**src/rtl/hit_report_scheduler.sv**
```systemverilog
// hit_report_scheduler: windowed TX/RX hit counter reporting both counts as two alternating-order records.
// Build macro HIT_SAT_EN: live counters saturate instead of wrapping.
module hit_report_scheduler #(
   parameter int unsigned CNT_W       = 16,
   parameter int unsigned WINDOW_SECS = 1
) (
   input  logic             i_clk,
   input  logic             i_rst,
   input  logic             i_en,
   input  logic             i_sec_pulse,
   input  logic             i_tx_hit,
   input  logic             i_rx_hit,
   output logic             o_valid,
   input  logic             i_ready,
   output logic             o_id,
   output logic [CNT_W-1:0] o_data,
   output logic             o_overrun,
   input  logic             i_clr_ovr
);
`ifdef HIT_SAT_EN
   localparam bit SAT = 1'b1;
`else
   localparam bit SAT = 1'b0;
`endif
   localparam logic [7:0] LAST_SEC = 8'(WINDOW_SECS - 1);

   typedef enum logic [1:0] {IDLE, SEND_FIRST, SEND_SECOND} state_t;
   state_t state, state_nx;

   logic [7:0]       sec_cnt, sec_cnt_nx;
   logic [CNT_W-1:0] tx_cnt, rx_cnt, tx_cnt_nx, rx_cnt_nx, tx_sum, rx_sum;
   logic [CNT_W-1:0] snap_tx, snap_rx, snap_tx_nx, snap_rx_nx, data_nx;
   logic             first_ptr, first_ptr_nx, id_nx, valid_nx, ovr_nx;
   logic             tx_inc, rx_inc, pulse, win_close, hs, idle;

   always_comb begin
      tx_inc     = i_en & i_tx_hit;
      rx_inc     = i_en & i_rx_hit;
      pulse      = i_en & i_sec_pulse;
      win_close  = pulse & (sec_cnt == LAST_SEC);
      hs         = o_valid & i_ready;
      idle       = state == IDLE;
      tx_sum     = (tx_inc && !(SAT && (&tx_cnt))) ? tx_cnt + 1'b1 : tx_cnt;
      rx_sum     = (rx_inc && !(SAT && (&rx_cnt))) ? rx_cnt + 1'b1 : rx_cnt;
      sec_cnt_nx = win_close ? 8'd0 : pulse ? sec_cnt + 8'd1 : sec_cnt;
      // a hit in the closing cycle is reported and also seeds the new window
      tx_cnt_nx  = win_close ? CNT_W'(tx_inc) : tx_sum;
      rx_cnt_nx  = win_close ? CNT_W'(rx_inc) : rx_sum;
      snap_tx_nx = (win_close && idle) ? tx_sum : snap_tx;
      snap_rx_nx = (win_close && idle) ? rx_sum : snap_rx;
      state_nx   = state;
      case (state)
         IDLE:        state_nx = win_close ? SEND_FIRST : IDLE;
         SEND_FIRST:  state_nx = hs ? SEND_SECOND : SEND_FIRST;
         SEND_SECOND: state_nx = hs ? IDLE : SEND_SECOND;
         default:     state_nx = IDLE;
      endcase
      first_ptr_nx = (state == SEND_SECOND && hs) ? ~first_ptr : first_ptr;
      valid_nx     = state_nx != IDLE;
      id_nx        = (state_nx == SEND_FIRST) ? first_ptr : (state_nx == SEND_SECOND) ? ~first_ptr : o_id;
      data_nx      = !valid_nx ? o_data : id_nx ? snap_rx_nx : snap_tx_nx;
      ovr_nx       = (win_close & ~idle) | (o_overrun & ~i_clr_ovr);
   end

   always_ff @(posedge i_clk or posedge i_rst) begin
      if (i_rst) begin
         state     <= IDLE;
         sec_cnt   <= '0;
         tx_cnt    <= '0;
         rx_cnt    <= '0;
         snap_tx   <= '0;
         snap_rx   <= '0;
         first_ptr <= 1'b0;
         o_valid   <= 1'b0;
         o_id      <= 1'b0;
         o_data    <= '0;
         o_overrun <= 1'b0;
      end else begin
         state     <= state_nx;
         sec_cnt   <= sec_cnt_nx;
         tx_cnt    <= tx_cnt_nx;
         rx_cnt    <= rx_cnt_nx;
         snap_tx   <= snap_tx_nx;
         snap_rx   <= snap_rx_nx;
         first_ptr <= first_ptr_nx;
         o_valid   <= valid_nx;
         o_id      <= id_nx;
         o_data    <= data_nx;
         o_overrun <= ovr_nx;
      end
   end
endmodule

```
**config.mk**
```make
export PLATFORM = ihp-sg13g2
export DESIGN_NAME = hit_report_scheduler
export DESIGN_NICKNAME = d
export VERILOG_FILES = /design/src/rtl/hit_report_scheduler.sv
export SDC_FILE = /design/constraint.sdc
export NUM_CORES = 1
export LEC_CHECK = 0
export BUFFER_PORTS_ARGS = -buffer_cell sg13g2_buf_2
export CORE_AREA = 18 18 140 143
export CTS_CLUSTER_DIAMETER = 30
export CTS_CLUSTER_SIZE = 8
export DETAILED_ROUTE_END_ITERATION = 10
export DIE_AREA = 0 0 158 161
export GPL_ROUTABILITY_DRIVEN = 0
export PLACE_DENSITY = 0.86
export RECOVER_POWER = 100
export SLEW_MARGIN = 40
export SYNTH_ARGS = -nofsm -noshare
export SYNTH_HDL_FRONTEND = slang
export SYNTH_SLANG_ARGS = --single-unit
```
**constraint.sdc**
```tcl
create_clock -name i_clk -period 2.65 [get_ports i_clk]
set_clock_uncertainty 0.05 [all_clocks]
set_input_delay 0.3975 -clock i_clk [delete_from_list [all_inputs] [get_ports i_clk]]
set_output_delay 0.3975 -clock i_clk [all_outputs]
set_load 0.03 [all_outputs]
```
======== After elaboration in Yosys (flattened, before gate mapping) ========
Cells that the tools add are included.
operators by class
  $add $sub $neg .......................... 3
  equal/unequal tests ..................... 4
  multiplexer cells ....................... 15
  bitwise gates (word level) .............. 11
  reductions and logical operators ........ 6
operators by type and width
  kind                                                 count
  2-to-1 mux 16 bit                                    7
  adder 16 x 1 -> 16 bit, second input constant        2
  2-to-1 mux 8 bit                                     2
  adder 8 x 1 -> 8 bit, second input constant          1
  zero test 8 bit                                      1
  bitwise AND 1 bit                                    7
  one-hot mux 2 bit (3 select lines)                   1
  equality test 2 x 1 -> 1 bit, second input constant  2
  equality test 2 bit, second input constant           2
  2-to-1 mux 2 bit                                     2
  nonzero test 2 bit                                   2
  2-to-1 mux 1 bit                                     3
  inverter 1 bit                                       3
  logical AND 1 bit                                    2
  zero test 2 bit                                      1
  OR 1 bit                                             1
word-level totals
  register bits after elaboration ......... 94
  input port bits ......................... 8
  output and inout bits ................... 19
  word-level logic and storage cells ...... 50

======== Longest topological paths before layout ========
Gate-level depths: netlist of the first run.
  depth in word-level cells ............... 8
  mapped depth ............................ 9
  gate-level depth less buffers ........... 7

======== Worst setup path before layout of the first run ========
No wires, ideal clock.
  kind .................................... input -> register
  start point ............................. in i_sec_pulse
  end point ............................... reg o_data[11]
  setup time .............................. 122 ps
  arrival time ............................ 1488 ps
  setup slack ............................. 990 ps
  stages .................................. 7
  path buffers ............................ 1
  cells stage by stage .................... nand3b_1 nor3_2 mux2_1 nor3_1 buf_2 mux2_1 mux2_1
on the way
  word-level cells in the longest chain between the ends .. 8
  elaborated cells on any way between the ends .. 13
  those cells by class .................... eq/ne: 2; mux: 7; bitwise: 2; reduce/logical: 2
ends and longest elaborated chain
  item                                RTL line  text
  from (decl)                         10        input logic i_sec_pulse,
  bitwise AND 1 bit *                 39        pulse = i_en & i_sec_pulse;
  bitwise AND 1 bit *                 40        win_close = pulse & (sec_cnt == LAST_SEC);
  2-to-1 mux 1 bit                    53        IDLE: state_nx = win_close ? SEND_FIRST : IDLE;
  one-hot mux 2 bit (3 select lines)  52        case (state)
  equality test 2 bit                 60        id_nx = (state_nx == SEND_FIRST) ? first_ptr : (state_nx == SEND_SECOND) ? ~first_ptr : o_id;
  2-to-1 mux 1 bit (2 in series)      60
  2-to-1 mux 16 bit                   61        data_nx = !valid_nx ? o_data : id_nx ? snap_rx_nx : snap_tx_nx;
  to (signal assigned)                88        o_data <= data_nx;
  to (decl)                           16        output logic [CNT_W-1:0] o_data,
Mark *: on every way between the ends. The rest lies on a longest branch, timed or not.
A chain may end at the register's enable or synchronous reset.

======== Worst setup path after layout of the first run ========
  start point ............................. reg sec_cnt[1]
  end point ............................... reg o_data[0]
on the way
  word-level cells in the longest chain between the ends .. 8
  elaborated cells on any way between the ends .. 13
  those cells by class .................... eq/ne: 2; mux: 7; bitwise: 1; reduce/logical: 3
ends and longest elaborated chain
  item                                RTL line  text
  from (decl)                         30        logic [7:0] sec_cnt, sec_cnt_nx;
  from (signal assigned)              80        sec_cnt <= sec_cnt_nx;
  zero test 8 bit *                   40
  bitwise AND 1 bit *                 40
  2-to-1 mux 1 bit                    53
  one-hot mux 2 bit (3 select lines)  52
  equality test 2 bit                 60
  2-to-1 mux 1 bit (2 in series)      60
  2-to-1 mux 16 bit                   61
Marked as above.

==> results of run 1 <==
[cell type report]
class / instances / area [um2] / share of cell area
clock buffers: 17 / 392 / 0.0452
repair buffers: 65 / 483 / 0.0557
inverters: 15 / 81.6 / 0.00942
flip-flops and latches: 94 / 4600 / 0.531
clock inverters: 2 / 10.9 / 0.00126
multi-input cells: 295 / 3100 / 0.357
[worst max-delay path: stages, from the launching register on]
cell and delay, ns:
dfrbpq_1 0.20, or4_1 0.27, nor4_1 0.49, nor2_1 0.22, inv_1 0.21, buf_1 0.26, mux2_1 0.21
[routing by layer]
layer | GRT usage | part of all wire | vias to the layer above
Metal1 | - | - | 1676
Metal2 | 0.196 | 0.54 | 1539
Metal3 | 0.107 | 0.40 | 109
Metal4 | 0.00629 | 0.053 | 0
Metal5 | 0 | 0 | -
[worst max path at each step]
stage | from | end | cells past startpoint
2_1_floorplan | i_rst | first_ptr$_DFFE_PP0P_ | 1
3_3_place_gp | i_en | o_data[12]$_DFFE_PP0P_ | 9
3_5_place_dp | i_en | o_data[7]$_DFFE_PP0P_ | 9
4_1_cts | sec_cnt[1]$_DFFE_PP0P_ | o_data[7]$_DFFE_PP0P_ | 8
5_1_grt | sec_cnt[1]$_DFFE_PP0P_ | o_data[0]$_DFFE_PP0P_ | 6
6_report | sec_cnt[1]$_DFFE_PP0P_ | o_data[0]$_DFFE_PP0P_ | 6
[registers in the layout (all words and copies together) (netlist names)]
| name | cells |
|---|---|
| o_id | 1 |
| first_ptr | 1 |
| o_overrun | 1 |
| tx_cnt | 16 |
| snap_tx | 16 |
| o_data | 16 |
| state | 2 |
| snap_rx | 16 |
| rx_cnt | 16 |
| sec_cnt | 8 |
| o_valid | 1 |
[report_power, final]
part	switching (mW)	total, mW	internal [mW]
logic	0.525	0.921	0.395
registers	0.152	2.58	2.43
clock network	0.331	0.789	0.457
[layout by cell type, fill, tap and decap left out, types with 2 or more instances in the layout]
| master | n |
|---|---|
| dfrbpq_1 | 94 |
| buf_1 | 59 |
| nor2_1 | 48 |
| nand2_1 | 34 |
| o21ai_1 | 27 |
| mux2_1 | 24 |
| nand3_1 | 22 |
| a21oi_1 | 20 |
| xnor2_1 | 18 |
| inv_1 | 17 |
| xor2_1 | 16 |
| buf_8 | 16 |
| nand4_1 | 14 |
| and2_1 | 11 |
| nor4_1 | 10 |
| and4_1 | 7 |
| a22oi_1 | 7 |
| or2_1 | 6 |
| buf_2 | 6 |
| or3_1 | 5 |
| nor3_1 | 5 |
| nor2b_1 | 5 |
| nand2b_1 | 4 |
| or4_1 | 4 |
| and3_1 | 2 |
| a21o_1 | 2 |
| a221oi_1 | 2 |
[through the flow]
step | instance area [um2] | util | worst slack, ns | hold slack [ns]
6_report | 8670 | 0.590 | 0.617 | 0.198
5_1_grt | 8670 | 0.590 | 0.402 | 0.184
4_1_cts | 8720 | 0.594 | 0.823 | 0.179
3_5_place_dp | 8320 | 0.566 | 0.588 | 0.231
3_3_place_gp | 8320 | 0.566 | 0.678 | 0.222
2_1_floorplan | 7960 | - | 0.373 | 0.209
[cells by family after synthesis]
kind of cell	Yosys count	synth area share
multiplexers	24	0.0547
buffers and inverters	34	0.0305
AND/OR/NAND/NOR	179	0.204
flip-flops	94	0.578
XOR/XNOR	34	0.0620
AO/OA/AOI/OAI	58	0.0699
==> reports/results.tsv, run 1 <==
metric	value	unit
wl_per_cell	27.3	um
cp_max_fo	8	
synth.cell_area	7960	um2
insertion_delay	0.33	ns
post-route-drc-count	0	
syn_inst	423	
core-area	14700	um2
via_per_inst	6.81	
ys_ff_latch	94	
powerDensity	495	nW/um2
dpl.hpwl	10500	um
wirelength	13300	um
rsz0062_at_grt	false	
slew_headroom	0.782	
vias	3324	
cts.sinks	94	
hold_depth	3	
p_leak	426	nW
violations	max-fanout violations	
cts_resized	0	
layout-drive-gt1-share	0.0492	
grtUsageTotal	0.0750	
r2r_slack	0.62	ns
peakVddDrop	5.49	mV
drv_fanout	1	
period_share	0.767	
critPathCaptureType	register	
wl_metal3	5350	um
synth_top_cell_by_area	dfrbpq_1	
synth_most_common_cell	dfrbpq_1	
status	finished, violations left	
grt_remaining_overflow	0	
arrival	2.19	ns
htreeDepth	4	
grt_pass1_wl	21800	um
design.die.area	25400	um2
cts_made_buffers	17	
metal2Wirelength	7260	um
critPathLaunchType	register	
placedCellCount	469	
timing.rr.end	o_data[0]$_DFFE_PP0P_	
grt_max_degree	17	
final_nets	496	
nFillCells	736	
fin_crit	2.03	ns
synth_cell_types	31	
hp-class	in -> reg	
antenna_left	0	
yosysWarnings	1	
syn_avg_cell_area	18.8	um2
finalHoldViolCount	0	
cts_tree	built	
finalSetupViolations	0	
num_antenna_cells	0	
reg2reg_from	sec_cnt[1]$_DFFE_PP0P_	
drtIter0Drc	260	
ios	27	
path_clk_slew	0.03	ns
hold_end	tx_cnt[0]$_DFF_PP0_	
synth_common_cells	94 x dfrbpq_1, 48 x nor2_1, 34 x nand2_1	
chipHeight	161	um
antenna_found_initial	0	
fmax	0.492	GHz
cts_setup_buffers	0	
cp_data_required_time	2.81	ns
grt_pass1_vias	3324	
yosysTopAreaCellShare	0.578	
n_tap_cell	0	
start_util	0.542	
worstRegToRegCells	6	
clk_path_buf_depth	2	
rows	32	
yosysSeqAreaShare	0.578	
die_w	158	um
syn-num-nets	431	
layout.cells.non_filler	488	
areaGrowthSynthToFinish	8.87	%
dr.pass1.iters	4	
cap_violations	0	
ys.flop_type	dfrbpq_1	
port_buffers	26	
tns	0	ns
metal4_length	707	um
synthTopCellsByArea	dfrbpq_1 58%, mux2_1 5.5%, nor2_1 4.4%	
holdBufCountCts	0	
min_from	i_tx_hit	
path_class	reg -> reg	
cts-root-buf	buf_4	
totalPowerFinal	4.29	mW
worst_slew_pin_slew	0.548	ns
drv_slew	0	
Power figures use the tool's default switching activity.
==> inputs of run 2 (changes only) <==
--- a/config.mk
+++ b/config.mk
@@ -6,13 +6,13 @@
 export NUM_CORES = 1
 export LEC_CHECK = 0
 export BUFFER_PORTS_ARGS = -buffer_cell sg13g2_buf_2
-export CORE_AREA = 18 18 140 143
+export CORE_AREA = 18 18 141 144
 export CTS_CLUSTER_DIAMETER = 30
 export CTS_CLUSTER_SIZE = 8
 export DETAILED_ROUTE_END_ITERATION = 10
-export DIE_AREA = 0 0 158 161
+export DIE_AREA = 0 0 159 162
 export GPL_ROUTABILITY_DRIVEN = 0
-export PLACE_DENSITY = 0.86
+export PLACE_DENSITY = 0.88
 export RECOVER_POWER = 100
 export SLEW_MARGIN = 40
 export SYNTH_ARGS = -nofsm -noshare
==> constraint.sdc (replaced) <==
create_clock -name i_clk -period 1.7 [get_ports i_clk]
set_clock_uncertainty 0.05 [all_clocks]
set_input_delay 0.255 -clock i_clk [delete_from_list [all_inputs] [get_ports i_clk]]
set_output_delay 0.255 -clock i_clk [all_outputs]
set_load 0.03 [all_outputs]
==> run 2 against run 1 <==
The flow still finishes with violations (max-fanout violations). Maximum frequency is 26% higher. Count of clock-buffer cells in the layout stayed put. Clock power rose by 56%. Final cell count increased by 2.5%. Largest power group unchanged. Total power is 58% higher. Register-to-register slack got worse by 0.53 ns. Die area up 1.3%. Setup slack got worse by 0.53 ns. Via count increased by 0.90%.
==> reports/results.tsv, run 2 (synthesis gave the netlist of run 1 again) <==
metric	value	unit	change
status	finished, violations left		
violations	max-fanout violations		
path_delay_family	simple AND/OR/NAND/NOR gates		
insertion_delay	0.34	ns	about the same
drv_slew	0		unchanged
timing.rr.end	o_data[1]$_DFFE_PP0P_		
final_nets	508		+2.4%
start_util	0.521		-0.0205
powerDensity	768	nW/um2	+55%
placed_area	8450	um2	+1.6%
grt_pass1_vias	3383		+1.8%
cts_made_buffers	17		unchanged
cp_data_required_time	1.88	ns	-0.93 ns
cap_violations	0		unchanged
rows	33		+3.1%
metal4_length	472	um	-33%
path_clk_slew	0.04	ns	about the same
p_leak	459	nW	+7.9%
finalHoldViolCount	0		unchanged
cp-startpoint	sec_cnt[4]$_DFFE_PP0P_		
n_tap_cell	0		unchanged
post-route-drc-count	0		unchanged
cp_num_buf_inv	2		unchanged
mostFrequentLayoutCell	dfrbpq_1		
tns	0	ns	unchanged
grtUsageTotal	0.0733		-0.00170
slowest_delay	0.23	ns	-0.26 ns
dpl.hpwl	10100	um	-4.6%
drv_fanout	1		unchanged
path_common_cell	mux2_1		
layout-drive-gt1-share	0.0780		+0.0288
path_class	reg -> reg		
min_from	i_tx_hit		
slowest_stage	dfrbpq_1		
worstRegToRegCells	8		+2
setup_slack	0.0853	ns	-0.532 ns
reg2reg_from	sec_cnt[4]$_DFFE_PP0P_		
chipHeight	162	um	+0.62%
vias	3354		+0.90%
peakVddDrop	8.78	mV	+60%
hold_depth	3		unchanged
design_area	8830	um2	+1.9%
fin_crit	1.61	ns	-0.418 ns
cp_cell_sequence	or3_1 > nor3_2 > mux2_1 > nor3_2 > inv_1 > buf_2 > mux2_1 > mux2_1		
areaGrowthSynthToFinish	10.9	%	
cts_tree	built		
period_share	0.950		+0.183
grt_pass1_wl	21700	um	about the same
cts-root-buf	buf_4		
grt_max_degree	17		unchanged
antenna_left	0		unchanged
fmax	0.619	GHz	+26%
critPathCaptureType	register		
cp_max_fo	6		-2
final_cell_mix	94 x dfrbpq_1, 59 x buf_1, 48 x nor2_1		
wl_per_cell	26.6	um	-2.4%
arrival	1.79	ns	-0.40 ns
wl_metal3	5300	um	-1.0%
wirelength	13300	um	about the same
antenna_found_initial	0		unchanged
via_per_inst	6.71		-1.5%
die_w	159	um	+0.63%
slew_headroom	0.855		+0.0733
dr.pass1.iters	4		unchanged
grt_remaining_overflow	0		unchanged
nFillCells	752		+2.2%
htreeDepth	4		unchanged
finalSetupViolations	0		unchanged
cp.depth	8		+2
holdBufCountCts	0		unchanged
port_buffers	26		unchanged
design.die.area	25800	um2	+1.3%
multiInputGateArea	3120	um2	+0.82%
critPathLaunchType	register		
hp-class	in -> reg		
num_antenna_cells	0		unchanged
core-area	15300	um2	+3.9%
metal2Wirelength	7510	um	+3.6%
hold_end	tx_cnt[0]$_DFF_PP0_		
worst_slew_pin_slew	0.364	ns	-0.184 ns
ios	27		unchanged
cts.sinks	94		unchanged
r2r_slack	0.09	ns	-0.53 ns
place_ws	0.00655	ns	-0.582 ns
drtIter0Drc	268		+3.1%
rsz0062_at_grt	true		
seqCellArea	4600	um2	unchanged
clk_path_buf_depth	2		unchanged
[run 2: routing by layer]
layer	vias up	part of all wire	global-route usage
Metal1	1700	-	-
Metal4	4	0.035	0.000537
Metal2	1545	0.56	0.206
Metal3	105	0.40	0.101
Metal5	-	0.0026	0
[run 2: timing repair]
item,in CTS,in global routing
gates resized for setup,0,4
endpoints found under the setup margin,0,11
hold endpoints to repair,0,0
setup buffers,0,0
[run 2: tightest hold or removal path, delay by kind of cell]
family / cells / cell delay (ns)
buf+inv: 1 / 0.08
compound gates: 2 / 0.08
[run 2: worst max path at each step]
stage / end / slack (ns)
finish: o_data[1]$_DFFE_PP0P_ / 0.09
global route: o_data[15]$_DFFE_PP0P_ / -0.007
CTS: o_data[14]$_DFFE_PP0P_ / 0.04
detailed placement: o_data[15]$_DFFE_PP0P_ / 0.007
global placement: o_data[15]$_DFFE_PP0P_ / 0.08
floorplan: o_data[11]$_DFFE_PP0P_ / 0.16
[run 2: where the power goes]
group	total (mW)	internal [mW]	switching, mW
registers	4.03	3.79	0.240
clock network	1.23	0.714	0.515
logic	1.52	0.671	0.848
[run 2: cell type report]
class                      instances  area share
clock inverter                     2     0.00123
clock buffer                      17      0.0444
timing repair buffer              77      0.0701
sequential                        94       0.522
multi-input combinational        295       0.353
inverter                          15     0.00925
[run 2: per-stage QoR]
stage / power [mW] / util / hold slack, ns / cells
floorplan: 5.08 / - / 0.209 / 423
global placement: 5.51 / 0.554 / 0.229 / 481
detailed placement: 5.59 / 0.554 / 0.241 / 481
CTS: 6.82 / 0.580 / 0.0392 / 500
global route: 7.07 / 0.578 / 0.0166 / 500
finish: 6.78 / 0.578 / 0.0552 / 500
==> inputs of run 3 (changes only) <==
--- a/config.mk
+++ b/config.mk
@@ -5,15 +5,16 @@
 export SDC_FILE = /design/constraint.sdc
 export NUM_CORES = 1
 export LEC_CHECK = 0
+export ABC_AREA = 1
 export BUFFER_PORTS_ARGS = -buffer_cell sg13g2_buf_2
-export CORE_AREA = 18 18 141 144
+export CORE_AREA = 18 18 139 142
 export CTS_CLUSTER_DIAMETER = 30
 export CTS_CLUSTER_SIZE = 8
 export DETAILED_ROUTE_END_ITERATION = 10
-export DIE_AREA = 0 0 159 162
+export DIE_AREA = 0 0 157 160
 export GPL_ROUTABILITY_DRIVEN = 0
-export PLACE_DENSITY = 0.88
-export RECOVER_POWER = 100
+export PLACE_DENSITY = 0.87
+export RECOVER_POWER = 25
 export SLEW_MARGIN = 40
 export SYNTH_ARGS = -nofsm -noshare
 export SYNTH_HDL_FRONTEND = slang
==> run 3 against run 2 <==
Sequential power rose by 2%. Core utilization up 2.6 points. Flip-flop and latch count unchanged. The run ends with max-fanout violations, negative setup slack unresolved. Clock power is essentially flat.
==> reports/results.tsv, run 3 <==
metric	value	unit	change
wl_metal3	4990	um	-5.8%
clk_path_buf_depth	2		unchanged
core-area	14600	um2	-4.6%
drv_fanout	1		unchanged
synth_cell_types	27		-13%
synthTopCellsByArea	dfrbpq_1 61%, nand2_1 6.3%, o21ai_1 4.6%		
placed_area	8200	um2	-3.0%
antenna_found_initial	0		unchanged
worst_slew_pin_slew	0.245	ns	-0.118 ns
mostFrequentLayoutCell	dfrbpq_1		
yosysWarnings	1		unchanged
path_class	reg -> reg		
finalSetupViolations	1		+1
p_int	5.35	mW	+3.4%
critPathLaunchType	register		
layout-drive-gt1-share	0.165		+0.0869
pwr-share-comb	0.262		+0.038
hp-class	in -> reg		
fmax	0.578	GHz	-6.7%
arrival	1.90	ns	+0.11 ns
fin_crit	1.73	ns	+0.116 ns
cp_max_fo	3		-3
setup_slack	-0.0309	ns	-0.116 ns
rows	32		-3.0%
p_sw_frac	0.263		+0.0269
syn_inst	442		+4.5%
htreeDepth	4		unchanged
vias	3283		-2.1%
path_clk_slew	0.03	ns	about the same
via_per_inst	5.95		-11%
syn_avg_cell_area	17.1	um2	-8.9%
yosysTopAreaCellShare	0.608		+0.0295
ys_ff_latch	94		unchanged
metal4_length	456	um	-3.4%
status	finished, violations left		
insertion_delay	0.34	ns	about the same
synth_top_cell_by_area	dfrbpq_1		
start_util	0.520		-0.00165
peakVddDrop	7.55	mV	-14%
cts-root-buf	buf_4		
yosysSeqAreaShare	0.608		+0.0295
critPathCaptureType	register		
hold_ws	0.0576	ns	+0.00237 ns
nFillCells	720		-4.3%
rsz0062_at_grt	true		
dr.pass1.iters	4		unchanged
antenna_left	0		unchanged
p_clk_frac	0.171		-0.010
tns	-0.0309	ns	-0.0309 ns
port_buffers	26		unchanged
slew_headroom	0.902		+0.0472
grt_pass1_vias	3258		-3.7%
holdBufCountCts	0		unchanged
synth_most_common_cell	dfrbpq_1		
drv_slew	0		unchanged
cap_violations	0		unchanged
grtUsageTotal	0.0709		-0.00244
post-route-drc-count	0		unchanged
p_seq_frac	0.568		-0.027
placedCellCount	517		+7.5%
top_layer_used	Metal4		
grt_max_degree	17		unchanged
grt_pass1_wl	20300	um	-6.4%
metal2Wirelength	7440	um	-1.0%
final_nets	560		+10%
cts_tree	built		
design_area	8810	um2	-0.23%
ios	27		unchanged
switchingPower	1.91	mW	+19%
synth.cell_area	7580	um2	-4.9%
p_leak	416	nW	-9.4%
cts_made_buffers	17		unchanged
layout.cells.non_filler	552		+10%
design.die.area	25100	um2	-2.5%
period_share	1.02		+0.0684
ys.flop_type	dfrbpq_1		
synth_common_cells	94 x dfrbpq_1, 66 x nand2_1, 63 x inv_1		
powerDensity	825	nW/um2	+7.5%
die_w	157	um	-1.3%
cp_data_required_time	1.87	ns	about the same
num_antenna_cells	0		unchanged
grt_remaining_overflow	0		unchanged
dpl.hpwl	9420	um	-6.3%
syn-num-nets	450		+4.4%
chipHeight	160	um	-1.2%
r2r_slack	-0.03	ns	-0.12 ns
wl_per_cell	23.3	um	-12%
n_tap_cell	0		unchanged
cts.sinks	94		unchanged
wirelength	12900	um	-3.3%
areaGrowthSynthToFinish	16.3	%	
violations	max-fanout violations, negative setup slack		
final_cell_mix	89 x dfrbpq_1, 64 x inv_1, 64 x buf_1		
drtIter0Drc	245		-8.6%
finalHoldViolCount	0		unchanged
## run 3: cells by family after synthesis
family,Yosys count,share of synthesized area
AND/OR/NAND/NOR,161,0.173
multiplexers,2,0.00503
buffers and inverters,80,0.0635
AO/OA/AOI/OAI,76,0.0946
flip-flops,94,0.608
XOR/XNOR,29,0.0556
## run 3: repair_timing
action	CTS	global route
pin swaps	0	14
cloned	0	0
setup buffers	0	16
endpoints found under the setup margin	3	20
resized for setup	2	22
## run 3: critical path: stages (launching register included)
cell and delay, ns:
dfrbpq_2 0.21, nand2_2 0.05, nor2_2 0.09, nand4_1 0.18, nor2_2 0.13, nand3_1 0.17, nor3_2 0.17, buf_1 0.11
nand3_1 0.07, nand2_1 0.06, nand3_1 0.07, nand2b_1 0.08, a21oi_2 0.08, nand2_1 0.06, nand2_1 0.04
## run 3: worst paths after layout
path | from | endpoint | cells past startpoint
max reg2reg | rx_cnt[2]$_DFF_PP0_ | o_data[15]$_DFFE_PP0P_ | 14
max | rx_cnt[2]$_DFF_PP0_ | o_data[15]$_DFFE_PP0P_ | 14
max in group asynchronous | i_rst | o_data[11]$_DFFE_PP0P_ | 4
min in group asynchronous | i_rst | tx_cnt[0]$_DFF_PP0_ | 2
min reg2reg | sec_cnt[7]$_DFFE_PP0P_ | sec_cnt[7]$_DFFE_PP0P_ | 1
min | i_clr_ovr | o_overrun$_DFF_PP0_ | 3
## run 3: layer usage
layer / up-vias / GRT usage
Metal1: 1697 / -
Metal2: 1498 / 0.191
Metal3: 88 / 0.101
Metal4: 0 / 0.000532
Metal5: - / 0
## run 3: power by group through the flow
| stage | Combinational (mW) | Clock, mW | Sequential (mW) |
|---|---|---|---|
| floorplan | 0.978 | 0 | 4.27 |
| global placement | 1.72 | 0 | 4.12 |
| detailed placement | 1.79 | 0 | 4.14 |
| CTS | 1.82 | 1.26 | 4.11 |
| global route | 2.11 | 1.34 | 4.17 |
| finish | 1.90 | 1.24 | 4.13 |
## run 3: final cells by class
class / count / area, um2 / share of cell area
Clock buffer: 17 / 392 / 0.0445
Timing Repair Buffer: 105 / 867 / 0.0985
Inverter: 66 / 367 / 0.0416
Multi-Input combinational cell: 268 / 2560 / 0.290
Sequential cell: 94 / 4610 / 0.524
Clock inverter: 2 / 10.9 / 0.00124
## run 3: per-stage QoR
stage                util  power, mW  worst slack [ns]
global route        0.604       7.62            -0.105
detailed placement  0.563       5.93           -0.0731
finish              0.604       7.27           -0.0309
CTS                 0.591       7.18            0.0132
floorplan               -       5.25           0.00215
global placement    0.563       5.83           0.00531
